### config.mk
export PLATFORM = ihp-sg13g2
export DESIGN_NAME = gelato_l2_cache_arbiter
export DESIGN_NICKNAME = d
export VERILOG_FILES = /design/src/rtl/gelato_l2_cache_arbiter.sv
export SDC_FILE = /design/constraint.sdc
export NUM_CORES = 1
export LEC_CHECK = 0
export BUFFER_PORTS_ARGS = -buffer_cell sg13g2_buf_2
export CAP_MARGIN = 20
export CORE_AREA = 25 25 383 386
export DETAILED_ROUTE_END_ITERATION = 10
export DIE_AREA = 0 0 408 411
export SLEW_MARGIN = 10
export SYNTH_ARGS = -nofsm -noshare
export SYNTH_HDL_FRONTEND = slang
export SYNTH_SLANG_ARGS = --single-unit
### constraint.sdc
create_clock -name clk -period 1.6 [get_ports clk]
set_input_delay 0.08 -clock clk [delete_from_list [all_inputs] [get_ports clk]]
set_output_delay 0.08 -clock clk [all_outputs]
set_load 0.01 [all_outputs]
### src/rtl/gelato_l2_cache_arbiter.sv
// Round-robin share of one L2 request port among NUM_PORTS L1s, one L2 transaction in flight.
// l1_valid->l2_valid 1 cycle, l2_done->l1_done 1 cycle; losers simply hold l1_valid until their l1_done.
module gelato_l2_cache_arbiter #(
   parameter int NUM_PORTS  = 4,
   parameter int ADDR_WIDTH = 32,
   parameter int LINE_WIDTH = 512
) (
   input  logic                            clk,
   input  logic                            rst,
   input  logic [NUM_PORTS-1:0]            l1_valid,
   input  logic [NUM_PORTS*ADDR_WIDTH-1:0] l1_addr,
   output logic [NUM_PORTS-1:0]            l1_done,
   output logic [LINE_WIDTH-1:0]           l1_data,
   output logic                            l2_valid,
   output logic [ADDR_WIDTH-1:0]           l2_addr,
   input  logic                            l2_done,
   input  logic [LINE_WIDTH-1:0]           l2_data
);

   localparam int IDXW = $clog2(NUM_PORTS);

   typedef logic [ADDR_WIDTH-1:0] addr_t;
   typedef logic [LINE_WIDTH-1:0] l1_cache_line_t;
   typedef logic [IDXW-1:0]       idx_t;
   typedef logic [IDXW:0]         idx_ext_t;

   typedef enum logic [1:0] {
      ST_IDLE = 2'd0,
      ST_BUSY = 2'd1,
      ST_RESP = 2'd2
   } state_t;

   state_t         state_q, state_d;
   idx_t           grant_q, grant_d;
   idx_t           rr_ptr_q, rr_ptr_d;
   idx_t           mask_idx_q, mask_idx_d;
   logic           mask_vld_q, mask_vld_d;
   addr_t          l2_addr_q, l2_addr_d;
   l1_cache_line_t data_q, data_d;

   logic [NUM_PORTS-1:0] req;
   logic                 sel_found;
   idx_t                 sel_idx;
   idx_ext_t             cand;

   // Modulo-NUM_PORTS add; the extra bit keeps a + b < 2*NUM_PORTS exact.
   function automatic idx_t wrap_add(input idx_t a, input idx_ext_t b);
      idx_ext_t s;
      s = {1'b0, a} + b;
      if (s >= idx_ext_t'(NUM_PORTS)) begin
         s = s - idx_ext_t'(NUM_PORTS);
      end
      return s[IDXW-1:0];
   endfunction

   // The just-served L1 still shows valid in the IDLE cycle after RESP.
   always_comb begin
      req       = l1_valid;
      sel_found = 1'b0;
      sel_idx   = '0;
      cand      = '0;
      if (mask_vld_q) begin
         req[mask_idx_q] = 1'b0;
      end
      for (int i = 0; i < NUM_PORTS; i++) begin
         cand = {1'b0, wrap_add(rr_ptr_q, idx_ext_t'(i))};
         if (!sel_found && req[cand[IDXW-1:0]]) begin
            sel_found = 1'b1;
            sel_idx   = cand[IDXW-1:0];
         end
      end
   end

   always_comb begin
      state_d    = state_q;
      grant_d    = grant_q;
      rr_ptr_d   = rr_ptr_q;
      mask_idx_d = mask_idx_q;
      mask_vld_d = mask_vld_q;
      l2_addr_d  = l2_addr_q;
      data_d     = data_q;
      case (state_q)
         ST_IDLE: begin
            mask_vld_d = 1'b0;
            if (sel_found) begin
               grant_d   = sel_idx;
               l2_addr_d = l1_addr[int'(sel_idx)*ADDR_WIDTH +: ADDR_WIDTH];
               state_d   = ST_BUSY;
            end
         end
         ST_BUSY: begin
            if (l2_done) begin
               data_d  = l2_data;
               state_d = ST_RESP;
            end
         end
         ST_RESP: begin
            rr_ptr_d   = wrap_add(grant_q, idx_ext_t'(1));
            mask_idx_d = grant_q;
            mask_vld_d = 1'b1;
            state_d    = ST_IDLE;
         end
         default: begin
            state_d = ST_IDLE;
         end
      endcase
   end

   always_ff @(posedge clk) begin
      if (rst) begin
         state_q    <= ST_IDLE;
         grant_q    <= '0;
         rr_ptr_q   <= '0;
         mask_idx_q <= '0;
         mask_vld_q <= 1'b0;
         l2_addr_q  <= '0;
         data_q     <= '0;
      end else begin
         state_q    <= state_d;
         grant_q    <= grant_d;
         rr_ptr_q   <= rr_ptr_d;
         mask_idx_q <= mask_idx_d;
         mask_vld_q <= mask_vld_d;
         l2_addr_q  <= l2_addr_d;
         data_q     <= data_d;
      end
   end

   always_comb begin
      l1_done = '0;
      if (state_q == ST_RESP) begin
         l1_done[grant_q] = 1'b1;
      end
   end

   assign l1_data  = data_q;
   assign l2_valid = (state_q == ST_BUSY);
   assign l2_addr  = l2_addr_q;

endmodule
==> results of run 1 <==
worst max path at each step:
stage | slack [ns] | cells past startpoint | to | from
finish | -0.19 | 12 | l2_addr[8] | rr_ptr_q[0]
global route | -0.26 | 9 | l2_addr[7] | rr_ptr_q[0]
floorplan | -0.04 | 12 | l2_addr[17] | rr_ptr_q[0]
detailed placement | -0.15 | 11 | l2_addr[11] | rr_ptr_q[0]
global placement | -0.09 | 11 | l2_addr[31] | rr_ptr_q[0]
CTS | -0.06 | 9 | l2_addr[24] | rr_ptr_q[0]
per-layer routing:
layer   global-route usage (%)  wire length [um]
Metal3                    20.6             81800
Metal5                       0               187
Metal4                    1.70             23800
Metal2                    32.3            100000
power by group through the flow:
stage | logic [uW] | registers (uW) | clock network [uW]
global placement | 3510 | 20100 | 0
detailed placement | 3530 | 20100 | 0
CTS | 4520 | 20000 | 13400
floorplan | 1380 | 20200 | 0
global route | 5650 | 20100 | 14200
finish | 5320 | 20000 | 13600
state kept, by name (all words and copies together), names as in the netlist:
name	cells
l1_data	512
l2_addr	32
grant_q	2
mask_idx_q	2
rr_ptr_q	2
state_q	2
mask_vld_q	1
cell type report:
cell class	count	area (um2)	area share (%)
clock buffer	98	4450	5.56
clock inverter	1	5.44	0.00681
inverter	37	203	0.254
multi-input combinational	1792	15000	18.8
sequential	553	27100	33.9
tie	553	4010	5.02
timing repair buffer	2441	29200	36.5
worst max-delay path, cell delays in order (launching register included):
cell      delay, ns
dfrbpq_2       0.21
xnor2_1        0.20
a22oi_1        0.10
buf_2          0.13
nor4_2         0.15
nor4_2         0.08
buf_2          0.09
buf_8          0.09
buf_8          0.09
buf_8          0.08
and3_1         0.09
o21ai_1        0.13
nand4_1        0.20
cells by family after synthesis:
logic type / count (synthesis) / share of synthesized area (%)
AOI/OAI and AO/OA: 581 / 12.1
xor gates and xnor gates: 3 / 0.0988
buffers and inverters: 254 / 4.61
DFF: 553 / 61.5
muxes: 15 / 1.16
other: 1 / 0.0165
and+or+nand+nor: 1193 / 20.6
cell usage in the layout, fill, tap and decap left out, types with 44 or more instances in the layout:
master and count:
buf_2 1265, a21oi_1 540, buf_1 230, buf_16 103
nand2_1 1056, dfrbpq_1 551, dlygate4sd3_1 868, tiehi 553
nand3_1 44, buf_8 64
through the flow:
| stage | hold slack (ns) | area [um2] |
|---|---|---|
| after floorplan | 0.186 | 48100 |
| after global placement | 0.249 | 60800 |
| after detailed placement | 0.253 | 60800 |
| after CTS | 0.000244 | 74800 |
| after global routing | -0.0161 | 80000 |
| final | 0.221 | 80000 |
timing repair:
| action | CTS | global route |
|---|---|---|
| hold endpoints to repair | 532 | 262 |
| hold buffers | 568 | 300 |
| setup buffers | 6 | 11 |
| resized for setup | 26 | 45 |
| endpoints found under the setup margin | 75 | 208 |
| pin swaps | 16 | 29 |
==> flow_metrics.env, run 1 <==
export IMPL_syn2layout_area_growth_pct=81.4
export IMPL_power_density_nw_per_um2=487
export IMPL_wl_per_cell_um=37.6
export IMPL_hold_class="in -> reg"
export IMPL_path_max_fanout=8
export IMPL_first_global_vias=28500
export IMPL_p_sw_uw=7520
export IMPL_worstPathRequired_ns=1.76
export IMPL_final_layout_size_suffix_gt1_share_pct=26.8
export IMPL_ant_nets=0
export IMPL_drc_errors=0
export IMPL_path_clk_slew_ns=0.03
export IMPL_cts_max_level=4
export IMPL_drv_cap=0
export IMPL_placedCellCount=4491
export IMPL_synthCells=2600
export IMPL_maxSlewHeadroom_pct=90.7
export IMPL_setup_viol=30
export IMPL_p_clk_share_pct=34.9
export IMPL_worstMarginPinSlew_ns=0.234
export IMPL_coreArea_um2=128000
export IMPL_first_pass_iters=5
export IMPL_fmax_mhz=558
export IMPL_internal_power_uw=31400
export IMPL_cts_root_buf="buf_16"
export IMPL_final_setup_skew_ns=0.0753
export IMPL_outcome="complete, but fails checks"
export IMPL_p_seq_share_pct=51.5
export IMPL_period_share_pct=112
export IMPL_ys_warnings_count=1
export IMPL_power_uw=38900
export IMPL_critical_path_class="reg -> reg"
export IMPL_leakage_uw=3.85
export IMPL_fillCellCount=5913
export IMPL_r2r_end="l2_addr[8]"
export IMPL_cts_buffers_inserted=87
export IMPL_taps=0
export IMPL_synth_seq_cells=553
export IMPL_p_sw_share_pct=19.3
export IMPL_netlist_area_um2=44100
export IMPL_violations="max-fanout violations, negative setup slack"
export IMPL_vias=31500
export IMPL_drt_iter0_drc=3157
export IMPL_whs_path_depth=3
export IMPL_grt_pass1_wl_um=246000
export IMPL_combPwrFrac_pct=13.7
export IMPL_finalHoldViolCount=0
export IMPL_synth_most_common_cell="nand2_1"
export IMPL_fin_cells=5475
export IMPL_antenna_found_initial=1
export IMPL_place_congestion=0.661
export IMPL_crit_path_end_kind="flip-flop"
export IMPL_fp_row_count=95
export IMPL_ys_types=32
export IMPL_clk_latency_ns=0.39
export IMPL_grt_usage_pct=13.3
export IMPL_dp_hpwl_um=141000
export IMPL_ys_top_cells_by_area="dfrbpq_1, nand2_1, a21oi_1"
export IMPL_hold_end="l2_addr[7]"
export IMPL_die_area_um2=168000
export IMPL_ff2ff_path_depth=12
export IMPL_synth_top_area_share_pct=61.5
export IMPL_cts_tree="done"
export IMPL_routed_wl_um=206000
export IMPL_rrSetupSlack_ns=-0.19
export IMPL_cp_start_kind="flip-flop"
export IMPL_avgSynthCellArea_um2=17.0
export IMPL_utilization_pct=62.4
export IMPL_grt_max_degree=17
export IMPL_die_w_um=408
export IMPL_grt_ovfl_total=0
export IMPL_ys_seq_area_share_pct=61.5
export IMPL_drv_slew=0
export IMPL_num_io_pins=1196
export IMPL_preCtsSetupSlack_ns=-0.148
export IMPL_cts_sinks=553
export IMPL_die_height_um=411
export IMPL_layout_nets=6112
export IMPL_crit_arrival_ns=1.95
export IMPL_ys_flop_type="dfrbpq_1"
export IMPL_synth_area_leader_cell="dfrbpq_1"
export IMPL_holdCritStartpoint="l1_addr[39]"
export IMPL_antennaDiodeCount=0
export IMPL_rsz0062_at_grt="yes"
export IMPL_vias_per_cell=5.76
export IMPL_irDropWorstVdd_uv=15700
export IMPL_drv_fanout=1
export IMPL_r2r_start="rr_ptr_q[0]"
export IMPL_layout_setup_ws_ns=-0.192
export IMPL_min_period_ns=1.79
export IMPL_synth_common_cells="nand2_1, dfrbpq_1, a21oi_1"
export IMPL_clock_path_buffers=3
export IMPL_initial_core_util_pct=34.4
export IMPL_fin_tns_setup_ns=-2.01
export IMPL_io_buffer_count=1195
(Power assumes the default switching activity.)
==> inputs of run 2 (changes only) <==
BUFFER_PORTS_ARGS = -buffer_cell sg13g2_buf_4   (was -buffer_cell sg13g2_buf_2)
==> flow_metrics.env, run 2 (synthesis results as in run 1) <==
export IMPL_outcome="complete, but fails checks"
export IMPL_violations="max-fanout violations, negative setup slack"
export IMPL_drv_fanout=1
export IMPL_taps=0
export IMPL_fmax_mhz=582
export IMPL_largest_reg_flops=512
export IMPL_drc_errors=0
export IMPL_worstPathRequired_ns=1.82
export IMPL_irDropWorstVdd_uv=10100
export IMPL_endpoint="l2_addr[17]"
export IMPL_internal_power_uw=31600
export IMPL_r2r_end="l2_addr[17]"
export IMPL_final_layout_size_suffix_gt1_share_pct=27.4
export IMPL_grt_usage_pct=13.6
export IMPL_crit_arrival_ns=1.94
export IMPL_clk_latency_ns=0.34
export IMPL_wl_per_cell_um=34.9
export IMPL_layout_nets=5798
export IMPL_p_sw_uw=7120
export IMPL_vias_per_cell=5.32
export IMPL_p_seq_share_pct=51.8
export IMPL_drv_cap=0
export IMPL_grt_pass1_wl_um=249000
export IMPL_cp_start_kind="flip-flop"
export IMPL_antenna_found_initial=1
export IMPL_worstMarginPinSlew_ns=0.235
export IMPL_num_io_pins=1196
export IMPL_final_cell_mix="buf_4, nand2_1, dlygate4sd3_1, tiehi, dfrbpq_1"
export IMPL_vias=27500
export IMPL_setup_viol=28
export IMPL_clock_path_buffers=3
export IMPL_placedCellCount=4497
export IMPL_period_share_pct=107
export IMPL_hold_class="in -> reg"
export IMPL_maxSlewHeadroom_pct=90.6
export IMPL_die_area_um2=168000
export IMPL_antennaDiodeCount=0
export IMPL_p_clk_share_pct=34.7
export IMPL_crit_path_end_kind="flip-flop"
export IMPL_finalHoldViolCount=0
export IMPL_r2r_start="rr_ptr_q[0]"
export IMPL_fin_cells=5161
export IMPL_rsz0062_at_grt="yes"
export IMPL_drv_slew=0
export IMPL_combPwrFrac_pct=13.6
export IMPL_critical_path_class="reg -> reg"
export IMPL_io_buffer_count=1195
export IMPL_cts_max_level=4
export IMPL_first_pass_iters=5
export IMPL_ff2ff_path_depth=10
export IMPL_coreArea_um2=128000
export IMPL_utilization_pct=62.9
export IMPL_startpoint="rr_ptr_q[0]"
export IMPL_final_setup_skew_ns=0.0133
export IMPL_routed_wl_um=180000
export IMPL_layout_setup_ws_ns=-0.119
export IMPL_leakage_uw=3.81
export IMPL_layout_commonest_cell="buf_4"
export IMPL_power_density_nw_per_um2=479
export IMPL_grt_max_degree=17
export IMPL_syn2layout_area_growth_pct=83.1
export IMPL_fillCellCount=6084
export IMPL_p_sw_share_pct=18.4
export IMPL_cts_buffers_inserted=87
export IMPL_grt_ovfl_total=0
export IMPL_die_w_um=408
export IMPL_first_global_vias=28400
export IMPL_place_congestion=0.657
export IMPL_cts_sinks=553
export IMPL_power_uw=38700
export IMPL_whs_ns=0.0452
export IMPL_min_period_ns=1.72
export IMPL_initial_core_util_pct=34.4
export IMPL_ant_nets=0
export IMPL_rrSetupSlack_ns=-0.12
export IMPL_drt_iter0_drc=1997
export IMPL_fp_row_count=95
export IMPL_fin_tns_setup_ns=-1.78
export IMPL_cts_root_buf="buf_16"
export IMPL_path_max_fanout=8
export IMPL_die_height_um=411
export IMPL_path_clk_slew_ns=0.03
export IMPL_cts_tree="done"
export IMPL_dp_hpwl_um=146000
-- run 2: cell count changes in the layout (fill, tap and decap cells not counted), moves of 3 or more --
cell           delta
buf_2          -1214
buf_4          +1205
dlygate4sd3_1   -313
buf_1            +43
buf_8            -32
nor3_1            +4
nor3_2            -4
buf_16            -3
nor2b_1           +3
nor2b_2           -3
-- run 2: repair_timing --
action	4_1_cts	5_1_grt
pin swaps	16	11
hold endpoints to repair	534	1
endpoints found under the setup margin	32	34
resized for setup	18	15
hold buffers	554	1
setup buffers	7	3
-- run 2: power by group through the flow --
stage | sequential (uW) | clock [uW] | combinational [uW]
floorplan | 20200 | 0 | 1380
global placement | 20100 | 0 | 4090
detailed placement | 20200 | 0 | 4110
CTS | 20000 | 13500 | 5130
global route | 20100 | 14000 | 5620
finish | 20000 | 13400 | 5260
-- run 2: metal layers --
metal   wire (um)  global-route usage [%]  vias up
Metal5        664                   0.172        -
Metal4       8710                   0.768       12
Metal3      77700                    21.2      908
Metal2      93100                    33.4    13000
Metal1          -                       -    13500
-- run 2: critical path: stages (launching register included) --
cell and delay, ns:
dfrbpq_2 0.20, xnor2_1 0.14, buf_1 0.09, a22oi_1 0.08, buf_2 0.13, nor4_2 0.05
nor4_2 0.18, and2_2 0.23, buf_8 0.13, mux4_1 0.24, a21o_1 0.12
-- run 2: worst min path at each step --
stage            startpoint           end  slack [ns]  depth (start not counted)
2_1_floorplan    l2_data[0]    l1_data[0]        0.19                          2
3_3_place_gp   l2_data[291]  l1_data[291]        0.25                          3
3_5_place_dp   l2_data[379]  l1_data[379]        0.25                          3
4_1_cts          l1_addr[8]    l2_addr[8]       0.002                          5
5_1_grt         l1_addr[28]   l2_addr[28]       0.001                          5
6_report        l1_addr[28]   l2_addr[28]        0.05                          5
-- run 2: cell type report --
class	instances	area, um2	share of cell area (%)
repair buffers	2127	30000	37.1
flip-flops and latches	553	27100	33.6
multi-input cells	1792	15000	18.6
clock buffers	98	4450	5.51
tie cells	553	4010	4.97
inverters	37	203	0.252
clock inverters	1	5.44	0.00674
-- run 2: per-stage QoR --
stage	instance area [um2]	setup WS [ns]
final	80700	-0.119
after global routing	80700	-0.215
after CTS	80600	-0.0610
after detailed placement	66900	-0.171
after global placement	66900	-0.151
after floorplan	48100	-0.0382
==> inputs of run 3 (changes only) <==
GPL_TIMING_DRIVEN = 0   (was unset)
PLACE_DENSITY = 0.6   (was unset)
TNS_END_PERCENT = 100   (was unset)
==> flow_metrics.env, run 3 (synthesis results as in run 1) <==
export IMPL_clock_path_buffers=3
export IMPL_final_setup_skew_ns=0.0141
export IMPL_outcome="complete, but fails checks"
export IMPL_drt_iter0_drc=1878
export IMPL_violations="max-fanout violations, negative setup slack"
export IMPL_r2r_end="l2_addr[30]"
export IMPL_vias=27600
export IMPL_rrSetupSlack_ns=-0.26
export IMPL_drv_cap=0
export IMPL_cts_root_buf="buf_16"
export IMPL_whs_path_depth=5
export IMPL_vias_per_cell=5.28
export IMPL_fmax_mhz=537
export IMPL_crit_arrival_ns=2.08
export IMPL_ant_nets=0
export IMPL_worstPathRequired_ns=1.82
export IMPL_grt_max_degree=17
export IMPL_routed_wl_um=191000
export IMPL_metal3_wirelength_um=84500
export IMPL_finalHoldViolCount=0
export IMPL_path_clk_slew_ns=0.03
export IMPL_clk_latency_ns=0.35
export IMPL_grt_pass1_wl_um=260000
export IMPL_layout_commonest_cell="buf_4"
export IMPL_rsz0062_at_grt="yes"
export IMPL_place_congestion=0.670
export IMPL_seq_area_um2=27100
export IMPL_cp_top_family="buffers and inverters"
export IMPL_num_io_pins=1196
export IMPL_final_layout_size_suffix_gt1_share_pct=28.0
export IMPL_worstMarginPinSlew_ns=0.298
export IMPL_setup_viol=33
export IMPL_cts_sinks=553
export IMPL_io_buffer_count=1194
export IMPL_layout_setup_ws_ns=-0.263
export IMPL_startpoint="rr_ptr_q[0]"
export IMPL_irDropWorstVdd_uv=11600
export IMPL_antenna_found_initial=8
export IMPL_fp_row_count=95
export IMPL_largest_reg_flops=512
export IMPL_drv_slew=0
export IMPL_die_height_um=411
export IMPL_crit_path_end_kind="flip-flop"
export IMPL_leakage_uw=3.71
export IMPL_final_cell_mix="buf_4, nand2_1, dlygate4sd3_1, tiehi, dfrbpq_1"
export IMPL_grt_usage_pct=14.4
export IMPL_dr_max_layer_used="Metal5"
export IMPL_fillCellCount=6324
export IMPL_hold_class="in -> reg"
export IMPL_hold_end="l2_addr[23]"
export IMPL_taps=0
export IMPL_maxSlewHeadroom_pct=88.1
export IMPL_die_area_um2=168000
export IMPL_utilization_pct=63.7
export IMPL_cts_tree="done"
export IMPL_r2r_start="rr_ptr_q[0]"
export IMPL_metal4_length_um=8530
export IMPL_power_uw=39000
export IMPL_drv_fanout=1
export IMPL_syn2layout_area_growth_pct=85.2
export IMPL_grt_ovfl_total=0
export IMPL_placedCellCount=4544
export IMPL_holdCritStartpoint="l1_addr[23]"
export IMPL_drc_errors=0
export IMPL_cp_cell_sequence="buf_8 -> xnor2_1 -> a22oi_1 -> buf_2 -> and3_1 -> nor4_2 -> buf_8 -> and2_2 -> buf_16 -> buf_16 -> mux4_1 -> a21o_1"
export IMPL_coreArea_um2=128000
export IMPL_power_density_nw_per_um2=478
export IMPL_cp_start_kind="flip-flop"
export IMPL_min_period_ns=1.86
export IMPL_wl_per_cell_um=36.5
export IMPL_first_global_vias=28500
export IMPL_ff2ff_path_depth=12
export IMPL_critPathBufInv=5
export IMPL_layout_nets=5866
export IMPL_critical_path_class="reg -> reg"
export IMPL_dp_hpwl_um=157000
export IMPL_first_pass_iters=5
export IMPL_max_stage_delay_ns=0.24
export IMPL_fin_cells=5231
export IMPL_cts_buffers_inserted=87
export IMPL_initial_core_util_pct=34.4
export IMPL_path_max_fanout=8
export IMPL_cpMaxStageDelayCell="mux4_1"
export IMPL_die_w_um=408
export IMPL_period_share_pct=116
export IMPL_cts_max_level=4
export IMPL_multi_input_area_um2=15000
export IMPL_metal2_length_um=97500
## run 3: changes by cell type in the layout (fill, tap and decap cells not counted), moves of 2 or more
cell / previous run / this run
buf_16: 100 / 106
buf_2: 51 / 80
buf_4: 1214 / 1222
a21oi_1: 540 / 535
dlygate4sd3_1: 555 / 559
nor2b_1: 4 / 2
nor2b_2: 2 / 4
antennanp: 0 / 2
buf_1: 273 / 293
a21oi_2: 0 / 5
## run 3: area by class of cell
type,instances,share of cell area (%)
Clock inverter,1,0.00667
Buffer,211,2.38
Antenna cell,2,0.0133
Sequential cell,553,33.2
Multi-Input combinational cell,1792,18.4
Timing Repair Buffer,1984,35.4
Inverter,37,0.249
Tie cell,553,4.92
Clock buffer,98,5.44
## run 3: repair_timing
item | in CTS | in global routing
setup buffers | 25 | 9
resized for setup | 151 | 60
cloned | 0 | 0
pin swaps | 53 | 32
setup endpoints to repair | 533 | 326
hold buffers | 559 | 0
hold endpoints to repair | 533 | 0
## run 3: routing by layer
layer   GRT usage, %  up-vias
Metal5        0.0203        -
Metal4         0.884       14
Metal3          22.9      808
Metal2          34.7    13100
Metal1             -    13700
## run 3: per-stage QoR
step	setup slack, ns	setup TNS [ns]	hold slack (ns)	cell area [um2]
6_report	-0.263	-6.83	0.0662	81700
5_1_grt	-0.402	-10.96	0.0352	81600
4_1_cts	-0.239	-5.48	0.00190	81300
3_5_place_dp	-0.842	-247.80	0.252	66900
3_3_place_gp	-0.248	-80.86	0.250	65400
2_1_floorplan	-0.0382	-0.258	0.186	48100
## run 3: where the power goes
part	switching, uW	internal, uW
Sequential	282	19700
Clock	4570	8890
Combinational	2460	3100
Total	7310	31700
## run 3: how the worst max path moves through the flow
stage	endpoint	slack, ns	cells past startpoint
floorplan	l2_addr[17]	-0.04	12
global placement	l2_addr[24]	-0.25	11
detailed placement	l2_addr[23]	-0.84	16
CTS	l2_addr[25]	-0.24	14
global route	l2_addr[11]	-0.40	14
finish	l2_addr[30]	-0.26	12
## run 3: worst register-to-register path, delay by kind of cell, from the launching register on
| family | cells | stage delay [ns] |
|---|---|---|
| simple gates | 3 | 0.42 |
| mux | 1 | 0.24 |
| flops | 1 | 0.18 |
| buf+inv | 5 | 0.50 |
| compound gates | 2 | 0.23 |
| xor+xnor | 1 | 0.17 |
